## config.mk

```make
export PLATFORM = ihp-sg13g2
export DESIGN_NAME = key_entry_ctrl
export DESIGN_NICKNAME = d
export VERILOG_FILES = /design/src/rtl/key_entry_ctrl.sv
export SDC_FILE = /design/constraint.sdc
export NUM_CORES = 1
export LEC_CHECK = 0
export ABC_AREA = 0
export BUFFER_PORTS_ARGS = -buffer_cell sg13g2_buf_2
export CAP_MARGIN = 40
export CORE_AREA = 25 25 148 151
export DETAILED_ROUTE_END_ITERATION = 6
export DIE_AREA = 0 0 173 176
export GPL_ROUTABILITY_DRIVEN = 0
export PLACE_DENSITY = 0.64
export SLEW_MARGIN = 15
export SYNTH_ARGS = -nofsm -noshare
export SYNTH_HDL_FRONTEND = slang
export SYNTH_SLANG_ARGS = --single-unit
```

## constraint.sdc

```tcl
create_clock -name clk -period 2.77 [get_ports clk]
set_clock_uncertainty 0.1 [all_clocks]
set_input_delay 0.4155 -clock clk [delete_from_list [all_inputs] [get_ports clk]]
set_output_delay 0.4155 -clock clk [all_outputs]
set_load 0.01 [all_outputs]
```

## src/rtl/key_entry_ctrl.sv

```systemverilog
// Passcode entry controller: owns the 6-digit display buffer, compares against
// PASSCODE on enter, and sequences timed PASS/FAIL holds and lockout.
module key_entry_ctrl #(
  parameter logic [23:0] PASSCODE    = 24'h123456,
  parameter int          MAX_FAIL    = 3,
  parameter int          HOLD_CYCLES = 16,
  parameter int          LOCK_CYCLES = 64
) (
  input  logic        clk,
  input  logic        rst,
  input  logic        key_valid,
  input  logic [3:0]  key_code,
  output logic [23:0] display_code,
  output logic [2:0]  digit_cnt,
  output logic        unlock,
  output logic        fail_flag,
  output logic        alarm,
  output logic [2:0]  fail_cnt,
  output logic [2:0]  state
);

  typedef enum logic [2:0] {
    ENTRY  = 3'd0,
    CHECK  = 3'd1,
    PASS   = 3'd2,
    FAIL   = 3'd3,
    LOCKED = 3'd4
  } state_t;

  localparam logic [23:0] BLANK     = 24'hFFFFFF;
  localparam logic [15:0] HOLD_INIT = 16'(HOLD_CYCLES);
  localparam logic [15:0] LOCK_INIT = 16'(LOCK_CYCLES);
  localparam logic [3:0]  FAIL_LIM  = 4'(MAX_FAIL);

  state_t      state_q, state_d;
  logic [23:0] disp_q, disp_d;
  logic [2:0]  cnt_q, cnt_d;
  logic [2:0]  fail_q, fail_d;
  logic [15:0] timer_q, timer_d;
  logic        unlock_q, unlock_d;
  logic        fail_flag_q, fail_flag_d;
  logic        alarm_q, alarm_d;
  logic        match;
  logic [3:0]  fail_next;

  assign match     = (cnt_q == 3'd6) && (disp_q == PASSCODE);
  assign fail_next = {1'b0, fail_q} + 4'd1;

  always_ff @(posedge clk or negedge rst) begin
    if (!rst) begin
      state_q     <= ENTRY;
      disp_q      <= BLANK;
      cnt_q       <= 3'd0;
      fail_q      <= 3'd0;
      timer_q     <= 16'd0;
      unlock_q    <= 1'b0;
      fail_flag_q <= 1'b0;
      alarm_q     <= 1'b0;
    end else begin
      state_q     <= state_d;
      disp_q      <= disp_d;
      cnt_q       <= cnt_d;
      fail_q      <= fail_d;
      timer_q     <= timer_d;
      unlock_q    <= unlock_d;
      fail_flag_q <= fail_flag_d;
      alarm_q     <= alarm_d;
    end
  end

  always_comb begin
    state_d     = state_q;
    disp_d      = disp_q;
    cnt_d       = cnt_q;
    fail_d      = fail_q;
    timer_d     = timer_q;
    unlock_d    = unlock_q;
    fail_flag_d = fail_flag_q;
    alarm_d     = alarm_q;

    case (state_q)
      ENTRY: begin
        if (key_valid) begin
          if (key_code <= 4'd9) begin
            if (cnt_q < 3'd6) begin
              disp_d = {disp_q[19:0], key_code};
              cnt_d  = cnt_q + 3'd1;
            end
          end else if (key_code == 4'hA) begin
            disp_d = BLANK;
            cnt_d  = 3'd0;
          end else if (key_code == 4'hB) begin
            state_d = CHECK;
          end else if (key_code == 4'hC) begin
            if (cnt_q != 3'd0) begin
              disp_d = {4'hF, disp_q[23:4]};
              cnt_d  = cnt_q - 3'd1;
            end
          end
        end
      end

      CHECK: begin
        if (match) begin
          state_d  = PASS;
          fail_d   = 3'd0;
          timer_d  = HOLD_INIT;
          unlock_d = 1'b1;
        end else if (fail_next < FAIL_LIM) begin
          state_d     = FAIL;
          fail_d      = fail_next[2:0];
          timer_d     = HOLD_INIT;
          fail_flag_d = 1'b1;
        end else begin
          // Lockout blanks the buffer up front so no partial code stays visible.
          state_d = LOCKED;
          fail_d  = FAIL_LIM[2:0];
          timer_d = LOCK_INIT;
          alarm_d = 1'b1;
          disp_d  = BLANK;
          cnt_d   = 3'd0;
        end
      end

      PASS, FAIL: begin
        if (timer_q <= 16'd1) begin
          state_d     = ENTRY;
          disp_d      = BLANK;
          cnt_d       = 3'd0;
          timer_d     = 16'd0;
          unlock_d    = 1'b0;
          fail_flag_d = 1'b0;
        end else begin
          timer_d = timer_q - 16'd1;
        end
      end

      LOCKED: begin
        if (timer_q <= 16'd1) begin
          state_d = ENTRY;
          fail_d  = 3'd0;
          timer_d = 16'd0;
          alarm_d = 1'b0;
        end else begin
          timer_d = timer_q - 16'd1;
        end
      end

      default: begin
        state_d     = ENTRY;
        disp_d      = BLANK;
        cnt_d       = 3'd0;
        timer_d     = 16'd0;
        unlock_d    = 1'b0;
        fail_flag_d = 1'b0;
        alarm_d     = 1'b0;
      end
    endcase
  end

  assign display_code = disp_q;
  assign digit_cnt    = cnt_q;
  assign unlock       = unlock_q;
  assign fail_flag    = fail_flag_q;
  assign alarm        = alarm_q;
  assign fail_cnt     = fail_q;
  assign state        = state_q;

endmodule

```

## Word level (Yosys, flattened, before mapping)

Index checks and enable logic that the tools add are counted.
W data, S select, Z words.

| word-level totals | value |
|---|---|
| logic and storage cells | 102 |
| output and inout bits | 36 |
| memories | 0 |
| register bits after elaboration | 52 |
| memory bits (read-only) | 0 |
| bits in writable memories | 0 |
| latch bits | 0 |
| bits of input ports | 7 |

| operators by class | value |
|---|---|
| div/mod/pow operators | 0 |
| shift-type cells | 0 |
| order comparisons | 4 |
| multiply operators | 0 |
| $add $sub $neg | 4 |
| reductions and logical operators | 14 |
| eq/ne operators | 24 |
| multiplexer cells | 45 |
| bitwise gates (word level) | 3 |

Operators with widths:

| kind | number |
|---|---|
| $mux W24 | 10 |
| $pmux W24 S4 | 1 |
| $mux W3 | 18 |
| $pmux W16 S3 | 1 |
| $eq A24 B21 Y1 const B | 1 |
| $ne A2 B2 Y1 const B | 10 |
| $le A16 B1 Y1 const B | 1 |
| $mux W16 | 1 |
| $sub A16 B1 Y16 const B | 1 |
| $mux W7 | 2 |
| $eq A4 B4 Y1 const B | 3 |
| $ne A4 B4 Y1 const B | 3 |
| $pmux W3 S4 | 1 |
| $pmux W1 S3 | 3 |
| $pmux W3 S3 | 1 |
| $reduce_and A9 Y1 | 1 |
| $reduce_and A4 Y1 | 2 |
| $eq A3 B2 Y1 const B | 2 |
| $eq A3 B3 Y1 const B | 2 |
| $mux W1 | 6 |
| $pmux W3 S2 | 1 |
| $reduce_or A3 Y1 | 2 |
| $reduce_and A5 Y1 | 1 |
| $add A3 B1 Y4 const B | 1 |
| other kinds (16) | 19 |

## Depth between registers and ports, before layout

Gate-level depths: netlist (run 1).

| logic depth | value |
|---|---|
| depth after elaboration | 8 |
| gate-level depth with buffers | 10 |
| mapped depth without buffers | 6 |

## Worst setup path after synthesis (run 1)

Ideal clock, no wire load.

| timing path | value |
|---|---|
| kind | reg2reg |
| from | reg cnt_q[1] (netlist: digit_cnt[1]) |
| to | reg disp_q[0] (netlist: display_code[0]) |
| cell stages (with the launch flop) | 9 |
| slack | 1.219 ns |
| arrival | 1.333 ns |
| buffers on the path | 2 |
| setup time | 0.118 ns |
| cell sequence | dfrbpq_1 > and4_1 > nand4_1 > nor4_2 > nand2b_2 > a221oi_1 > buf_8 > buf_16 > mux2_1 |

| between the ends | value |
|---|---|
| word-level cells in the longest chain between the ends | 4 |
| elaborated cells between the ends (all ways) | 8 |
| classes of those cells | 1 x order compare; 4 x eq/ne; 3 x reduce/logical |

RTL lines:

| item | line | source |
|---|---|---|
| from (decl) | 37 | `logic [2:0] cnt_q, cnt_d;` |
| from (signal assigned) | 62 | `cnt_q <= cnt_d;` |
| branches (longest 3 deep; another with $lt A3 B3 Y1) | - |  |
| $reduce_and A9 Y1 (no source line) * | - |  |
| to (signal assigned) | 61 | `disp_q <= disp_d;` |
| to (decl) | 36 | `logic [23:0] disp_q, disp_d;` |

Mark *: on every way between the ends.
A chain may end at the register's enable or synchronous reset.

## Final worst setup path (run 1)

| timing path | value |
|---|---|
| from | reg timer_q[2] |
| to | reg disp_q[21] (netlist: display_code[21]) |

| between the ends | value |
|---|---|
| word-level cells in the longest chain between the ends | 3 |

RTL lines:

| item | line | source |
|---|---|---|
| from (decl) | 39 | `logic [15:0] timer_q, timer_d;` |
| from (signal assigned) | 64 | `timer_q <= timer_d;` |
| $le A16 B1 Y1 | 126 | `if (timer_q <= 16'd1) begin` |
| $ne A2 B2 Y1 (no source line) | - |  |
| $reduce_and A9 Y1 (no source line) | - |  |

No other way between the ends.

==> results of run 1 <==
## critical path, cell delays in order, from the launching register on
cell and delay (ns):
dfrbpq_1 0.22, nor4_1 0.24, nand4_1 0.17, buf_1 0.16, a221oi_1 0.41, buf_1 0.30
mux2_1 0.21
## logic make-up after synthesis
group	count (synthesis)	share of synthesized area
and+or+nand+nor	100	0.182
buffers and inverters	66	0.0947
AOI/OAI and AO/OA	65	0.127
DFF	51	0.481
muxes	27	0.0944
xor gates and xnor gates	7	0.0196
other	1	0.00140
## sequential cells by signal, summed over array words and instances (netlist names)
| register | cells |
|---|---|
| timer_q | 16 |
| unlock | 1 |
| fail_cnt | 2 |
| state | 3 |
| fail_flag | 1 |
| display_code | 24 |
| alarm | 1 |
| digit_cnt | 3 |
## path summary, 6_finish.rpt
kind	start	endpoint	slack (ns)	cells past startpoint
worst min-delay path	timer_q[15]	timer_q[15]	0.19	1
worst min register to register	timer_q[15]	timer_q[15]	0.19	1
worst max-delay path	timer_q[2]	display_code[21]	0.85	6
max in group asynchronous	rst	display_code[19]	1.56	4
worst max register to register	timer_q[2]	display_code[21]	0.85	6
min in group asynchronous	rst	timer_q[0]	0.31	1
## synth_stat cells
cell type,instances
inv_1,53
buf_4,2
nor4_2,4
a21oi_1,9
nand2_1,22
a22oi_1,23
mux2_1,27
and3_2,1
xnor2_1,4
a221oi_1,2
and4_1,2
xor2_1,3
dfrbpq_1,51
or3_1,4
nand2b_2,1
nor4_1,2
tielo,1
buf_2,1
nor3_1,6
buf_8,1
and3_1,1
nor3_2,2
buf_1,6
buf_16,2
or2_1,2
and2_1,6
nand4_1,6
nand3_1,9
inv_2,1
nand2b_1,2
nor2b_1,7
a21o_1,5
nor2_1,23
o21ai_1,26
## power breakdown
part	total, W	internal, W	switching (W)
Clock	0.000289	0.000125	0.000163
Combinational	0.00112	0.000521	0.000597
Sequential	0.00151	0.00134	0.000176
Total	0.00292	0.00198	0.000936
## per-layer routing
| layer | wire, µm | vias to the layer above | part of all wire |
|---|---|---|---|
| Metal5 | 0 | - | 0 |
| Metal4 | 122 | 0 | 0.012 |
| Metal3 | 4500 | 32 | 0.46 |
| Metal2 | 5230 | 1087 | 0.53 |
| Metal1 | - | 1243 | - |
## stage by stage
step	instance area, µm²	std cells	total power, W	setup slack (ns)	util
detailed placement	5520	367	0.00265	0.821	0.373
CTS	5680	381	0.00294	0.864	0.384
floorplan	5190	317	0.00242	1.22	-
global placement	5520	367	0.00264	0.886	0.373
global route	5680	381	0.00312	0.647	0.384
finish	5680	381	0.00292	0.849	0.384
## cell type report
class | count | area, µm²
inverters | 54 | 296
repair buffers | 62 | 524
fillers | 945 | 9130
clock buffers | 9 | 131
flip-flops and latches | 51 | 2500
multi-input cells | 199 | 2200
tie cells | 1 | 7.26
clock inverters | 5 | 27.2
==> results.sh, run 1 <==
export IMPL_max_freq_mhz=521
export IMPL_setup_tns_ns=0
export IMPL_cts_tree="built"
export IMPL_synth_cell_types=34
export IMPL_grtUsagemetal2=0.109
export IMPL_ios=43
export IMPL_n_antenna_cell=0
export IMPL_netlist_area_um2=5190
export IMPL_maxSlewViolCount=0
export IMPL_final_common_cell="inv_1"
export IMPL_tapCellCount=0
export IMPL_routed_wl_mm=9.84
export IMPL_clk_pin_slew_ns=0.05
export IMPL_most_common_layout_cells="inv_1 (58), dfrbpq_1 (51), buf_2 (41), mux2_1 (27), o21ai_1 (26)"
export IMPL_setup_viol=0
export IMPL_ys_top_cells_by_area="dfrbpq_1 (48%), mux2_1 (9.4%), inv_1 (5.6%)"
export IMPL_via_count=2362
export IMPL_die_h_um=176
export IMPL_drt_iter0_drc=127
export IMPL_yosys_register_bits=51
export IMPL_syn_nets=324
export IMPL_track_usage=0.0443
export IMPL_grt_pass1_vias=2460
export IMPL_post_cts_resized=0
export IMPL_busiest_layer="Metal2"
export IMPL_grt_util_metal3=0.0719
export IMPL_drv_cap=0
export IMPL_cp_max_fo=8
export IMPL_synth_seq_area_share=0.481
export IMPL_cp_end_kind="flop"
export IMPL_postCtsSetupBuffers=0
export IMPL_powerDensity_nw_per_um2=514
export IMPL_ir_drop_v=0.00727
export IMPL_worstMarginPinSlew_ns=0.475
export IMPL_die_area_um2=30400
export IMPL_numCtsBuffers=9
export IMPL_grt_pass1_wl_mm=15.7
export IMPL_syn_avg_cell_area_um2=16.4
export IMPL_grt_antenna_before_repair=0
export IMPL_drv_fanout=0
export IMPL_die_width_um=173
export IMPL_run_status="complete, no violations"
export IMPL_rsz0062_at_grt="no"
export IMPL_hold_path_class="flop to flop"
export IMPL_hold_buffers=0
export IMPL_drc=0
export IMPL_min_period_ns=1.92
export IMPL_wl_per_cell_um=25.8
export IMPL_grt_max_degree=9
export IMPL_p_leak_nw=591
export IMPL_layout_drive_gt1_share=0.155
export IMPL_drt_first_pass_iters=4
export IMPL_nNetsFinal=385
export IMPL_grt_use_metal4=0
export IMPL_root_buffer="buf_4"
export IMPL_clock_tree_buffer_depth=2
export IMPL_yosysTopAreaCell="dfrbpq_1"
export IMPL_clock_latency_ns=0.24
export IMPL_hold_violations=0
export IMPL_cts_sinks=51
export IMPL_routed_via_density=6.20
export IMPL_dp_final_hpwl_mm=7.74
export IMPL_ant_nets=0
export IMPL_io_buffer_count=41
export IMPL_area_delta_synth_final_pct=9.36
export IMPL_required_ns=2.79
export IMPL_yosysWarningCount=1
export IMPL_syn_inst=317
export IMPL_start_util=0.351
export IMPL_fin_crit_sh=0.694
export IMPL_placeableCoreArea_um2=14800
export IMPL_htreeDepth=3
export IMPL_max_slew_margin=0.810
export IMPL_critPathKind="flop to flop"
export IMPL_arrival_ns=1.94
export IMPL_grt_overflow=0
export IMPL_fp_row_count=32
export IMPL_synth_top_area_frac=0.481
export IMPL_whs_ns=0.186
export IMPL_crit_path_start_kind="flop"
No activity file was read; power rests on OpenSTA's default activity.
==> run 2, diff against run 1 <==
PLACE_DENSITY = 0.66   (was 0.64)
clock period = 1.7 ns   (was 2.77 ns; I/O delays follow)
==> run 2 against run 1 <==
Against the previous run: worst hold slack got worse by 0.034 ns; utilization increased by 2.4 points; via count increased by 5.3%; sequential power increased by 57%; non-clock buffer count increased by 44; largest power group unchanged; clock power increased by 63%.
==> results.sh, run 2 (synthesized netlist as in run 1, its figures left out) <==
export IMPL_ir_drop_v=0.00934
export IMPL_nFillCells=964
export IMPL_n_antenna_cell=0
export IMPL_placeableCoreArea_um2=14800
export IMPL_crit_chain="buf_1 -> nor4_2 -> and3_2 -> nand4_1 -> nor4_1 -> a21oi_1 -> a21o_1"
export IMPL_required_ns=1.73
export IMPL_die_width_um=173
export IMPL_grt_antenna_before_repair=0
export IMPL_grt_pass1_wl_mm=17.1
export IMPL_powerDensity_nw_per_um2=827
export IMPL_stdcell_count=425
export IMPL_numCtsBuffers=9
export IMPL_clk_pin_slew_ns=0.05
export IMPL_arrival_ns=1.63
export IMPL_ios=43
export IMPL_final_cell_area_um2=6030
export IMPL_fin_crit_sh=0.943
export IMPL_hold_path_class="input port to asynchronous set/reset pin"
export IMPL_min_period_ns=1.60
export IMPL_max_slew_margin=0.829
export IMPL_ant_nets=0
export IMPL_root_buffer="buf_4"
export IMPL_maxSlewViolCount=0
export IMPL_area_delta_synth_final_pct=16.2
export IMPL_drv_cap=0
export IMPL_critPathKind="flop to flop"
export IMPL_routed_via_density=5.85
export IMPL_start_util=0.351
export IMPL_grt_max_degree=9
export IMPL_drv_fanout=0
export IMPL_dp_final_hpwl_mm=8.58
export IMPL_die_h_um=176
export IMPL_rsz0062_at_grt="no"
export IMPL_hold_buffers=0
export IMPL_crit_buf_inv=1
export IMPL_numPlacedInstances=408
export IMPL_worst_path_stages=7
export IMPL_io_buffer_count=41
export IMPL_crit_path_start_kind="flop"
export IMPL_layout_drive_gt1_share=0.158
export IMPL_post_dp_cell_area_um2=5840
export IMPL_whs_ns=0.151
export IMPL_cp_max_fo=5
export IMPL_p_leak_nw=565
export IMPL_cts_tree="built"
export IMPL_via_count=2488
export IMPL_cpLargestDelayFamily="simple AND/OR/NAND/NOR gates"
export IMPL_cp_slowest_cell="nor4_1"
export IMPL_wl_per_cell_um=25.1
export IMPL_grt_pass1_vias=2603
export IMPL_drc=0
export IMPL_die_area_um2=30400
export IMPL_cp_end_kind="flop"
export IMPL_routed_wl_mm=10.7
export IMPL_drt_first_pass_iters=4
export IMPL_fp_row_count=32
export IMPL_worstMarginPinSlew_ns=0.428
export IMPL_track_usage=0.0487
export IMPL_nNetsFinal=429
export IMPL_run_status="complete, no violations"
export IMPL_setup_tns_ns=0
export IMPL_max_freq_mhz=624
export IMPL_reg2regPathDepth=7
export IMPL_most_common_layout_cells="buf_1 (59), inv_1 (58), dfrbpq_1 (49), buf_2 (43), mux2_1 (27)"
export IMPL_hold_violations=0
export IMPL_htreeDepth=3
export IMPL_cts_sinks=51
export IMPL_clock_latency_ns=0.24
export IMPL_clock_tree_buffer_depth=2
export IMPL_drt_iter0_drc=105
export IMPL_grt_overflow=0
export IMPL_largest_reg_flops=24
export IMPL_final_common_cell="buf_1"
export IMPL_tapCellCount=0
export IMPL_slowest_delay_ns=0.25
export IMPL_setup_viol=0
==> run 2: cell count changes in the layout (fill, tap and decap cells not counted), sizes merged <==
cell | previous run | this run
buf | 71 | 115
==> run 2: cell type report <==
| type | instances | area [µm²] | area share |
|---|---|---|---|
| Sequential cell | 51 | 2500 | 0.415 |
| Multi-Input combinational cell | 199 | 2200 | 0.364 |
| Timing Repair Buffer | 106 | 876 | 0.145 |
| Inverter | 54 | 296 | 0.0490 |
| Clock buffer | 9 | 131 | 0.0216 |
| Clock inverter | 5 | 27.2 | 0.00451 |
| Tie cell | 1 | 7.26 | 0.00120 |
==> run 2: worst register-to-register path, stage by stage, from the launching register on <==
cell and delay, ns:
dfrbpq_1 0.20, buf_1 0.11, nor4_2 0.20, and3_2 0.22
nand4_1 0.17, nor4_1 0.25, a21oi_1 0.12, a21o_1 0.13
==> run 2: stage by stage <==
step | setup WS, ns | power [W] | util
floorplan | 0.149 | 0.00394 | -
global route | 0.00647 | 0.00533 | 0.408
global placement | 0.121 | 0.00449 | 0.395
detailed placement | 0.0549 | 0.00453 | 0.395
finish | 0.0975 | 0.00499 | 0.408
CTS | 0.0546 | 0.00499 | 0.405
==> run 2: final timing paths <==
check / start / end / slack [ns]
min in group clk: timer_q[15] / timer_q[15] / 0.19
setup reg to reg: timer_q[1] / timer_q[14] / 0.1
max in group asynchronous: rst / display_code[9] / 0.88
hold reg to reg: timer_q[15] / timer_q[15] / 0.19
setup / recovery: timer_q[1] / timer_q[14] / 0.1
hold / removal: rst / timer_q[8] / 0.15
==> run 2: layer usage <==
layer | GRT usage | routed length (µm) | up-vias | share of wire
Metal5 | 0 | 0 | - | 0
Metal1 | - | - | 1327 | -
Metal2 | 0.124 | 5790 | 1136 | 0.54
Metal4 | 0 | 102 | 0 | 0.0095
Metal3 | 0.0762 | 4790 | 25 | 0.45
==> run 2: timing repair <==
| action | in CTS | in global routing |
|---|---|---|
| hold endpoints to repair | 0 | 0 |
| gates resized for setup | 0 | 3 |
| endpoints found under the setup margin | 0 | 25 |
| setup buffers | 0 | 3 |
==> run 2: report_power, final <==
part / switching (W) / internal, W
Clock: 0.000265 / 0.000204
Combinational: 0.00114 / 0.00101
Sequential: 0.000191 / 0.00218
==> run 3, diff against run 2 <==
CORE_AREA = 25 25 138 163   (was 25 25 148 151)
DIE_AREA = 0 0 163 188   (was 0 0 173 176)
PLACE_DENSITY = 0.64   (was 0.66)
SETUP_SLACK_MARGIN = 0.05   (was default)
clock period = 2.08 ns   (was 1.7 ns; I/O delays follow)
==> run 3 against run 2 <==
Against the previous run: power shrank 21%; worst hold slack gained 0.036 ns; setup slack gained 0.13 ns; global-route usage shrank 0.13 points; clock power shrank 19%; final area shrank 5.4%; via count shrank 3.5%; largest cell class unchanged.
==> results.sh, run 3 (synthesized netlist as in run 1, its figures left out) <==
export IMPL_max_slew_margin=0.827
export IMPL_grt_pass1_wl_mm=16.5
export IMPL_cp_endpoint="display_code[2]"
export IMPL_setup_tns_ns=0
export IMPL_dp_final_hpwl_mm=8.22
export IMPL_grt_antenna_before_repair=0
export IMPL_whs_ns=0.187
export IMPL_r2r_start="digit_cnt[1]"
export IMPL_via_count=2400
export IMPL_cts_tree="built"
export IMPL_ios=43
export IMPL_rsz0062_at_grt="no"
export IMPL_most_common_layout_cells="inv_1 (58), dfrbpq_1 (51), buf_2 (42), mux2_1 (27), o21ai_1 (26)"
export IMPL_hold_buffers=0
export IMPL_r2r_setup_slack_ns=0.23
export IMPL_r2r_end="display_code[2]"
export IMPL_nNetsFinal=387
export IMPL_worstMarginPinSlew_ns=0.434
export IMPL_drc=0
export IMPL_stdcell_count=383
export IMPL_start_util=0.340
export IMPL_fin_util=0.374
export IMPL_ant_nets=0
export IMPL_drv_cap=0
export IMPL_final_cell_area_um2=5710
export IMPL_fp_row_count=36
export IMPL_run_status="complete, no violations"
export IMPL_largest_reg_flops=24
export IMPL_setup_viol=0
export IMPL_die_width_um=163
export IMPL_final_common_cell="inv_1"
export IMPL_post_cts_resized=0
export IMPL_post_dp_cell_area_um2=5550
export IMPL_ir_drop_v=0.00901
export IMPL_maxSlewViolCount=0
export IMPL_clk_pin_slew_ns=0.05
export IMPL_grt_pass1_vias=2498
export IMPL_max_freq_mhz=541
export IMPL_hold_path_class="input port to asynchronous set/reset pin"
export IMPL_numPlacedInstances=369
export IMPL_area_delta_synth_final_pct=9.99
export IMPL_clock_tree_buffer_depth=2
export IMPL_cp_end_kind="flop"
export IMPL_critPathKind="flop to flop"
export IMPL_cts_sinks=51
export IMPL_drt_iter0_drc=141
export IMPL_die_area_um2=30600
export IMPL_numCtsBuffers=9
export IMPL_cp_max_fo=8
export IMPL_routed_wl_mm=10.5
export IMPL_grt_overflow=0
export IMPL_io_buffer_count=41
export IMPL_track_usage=0.0474
export IMPL_nFillCells=1003
export IMPL_min_period_ns=1.85
export IMPL_tapCellCount=0
export IMPL_routed_via_density=6.27
export IMPL_reg2regPathDepth=8
export IMPL_root_buffer="buf_4"
export IMPL_crit_path_start_kind="flop"
export IMPL_drv_fanout=0
export IMPL_p_leak_nw=614
export IMPL_htreeDepth=3
export IMPL_drt_first_pass_iters=4
export IMPL_hold_violations=0
export IMPL_placeableCoreArea_um2=15300
export IMPL_postCtsSetupBuffers=0
export IMPL_grt_max_degree=9
export IMPL_n_antenna_cell=0
export IMPL_powerDensity_nw_per_um2=687
export IMPL_required_ns=2.10
export IMPL_arrival_ns=1.87
export IMPL_fin_crit_sh=0.889
export IMPL_startpoint="digit_cnt[1]"
export IMPL_wl_per_cell_um=27.4
export IMPL_die_h_um=188
export IMPL_layout_drive_gt1_share=0.159
export IMPL_clock_latency_ns=0.24
-- run 3: changes by cell type in the layout (fill, tap and decap cells not counted), sizes merged --
cell,change
buf,-42
-- run 3: critical path, stage by stage (launching register included) --
cell and delay (ns):
dfrbpq_1 0.26, and4_1 0.19, nand4_1 0.14, nor4_2 0.25
nand2b_2 0.17, a221oi_1 0.08, buf_2 0.16, buf_1 0.21
mux2_1 0.18
-- run 3: worst min path at each step --
stage,startpoint,endpoint,cells after the start,slack [ns]
floorplan,timer_q[15],timer_q[15],1,0.16
global placement,timer_q[15],timer_q[15],1,0.17
detailed placement,timer_q[15],timer_q[15],1,0.17
CTS,rst,display_code[8],1,0.17
global route,rst,display_code[8],1,0.16
finish,rst,display_code[4],1,0.19
-- run 3: where the power goes --
part	internal, W	total [W]	switching, W
registers	0.00178	0.00203	0.000250
logic	0.000703	0.00151	0.000808
clock network	0.000167	0.000380	0.000213
total	0.00265	0.00392	0.00127
-- run 3: area by class of cell --
| cell class | instances | area (µm²) | area share |
|---|---|---|---|
| clock inverter | 5 | 27.2 | 0.00476 |
| multi-input combinational | 199 | 2200 | 0.384 |
| sequential | 51 | 2500 | 0.437 |
| timing repair buffer | 64 | 557 | 0.0975 |
| tie | 1 | 7.26 | 0.00127 |
| inverter | 54 | 296 | 0.0518 |
| clock buffer | 9 | 131 | 0.0229 |
-- run 3: layer usage --
layer   wire (µm)  GRT usage  up-vias  share of wire
Metal1          -          -     1241              -
Metal2       5360      0.115     1114           0.51
Metal3       4900     0.0780       45           0.47
Metal4        245          0        0          0.023
Metal5          0          0        -              0
-- run 3: stage by stage --
step,total power [W],worst slack (ns)
after global routing,0.00419,0.0800
after detailed placement,0.00358,0.243
after CTS,0.00395,0.221
after global placement,0.00354,0.315
after floorplan,0.00322,0.529
final,0.00392,0.232
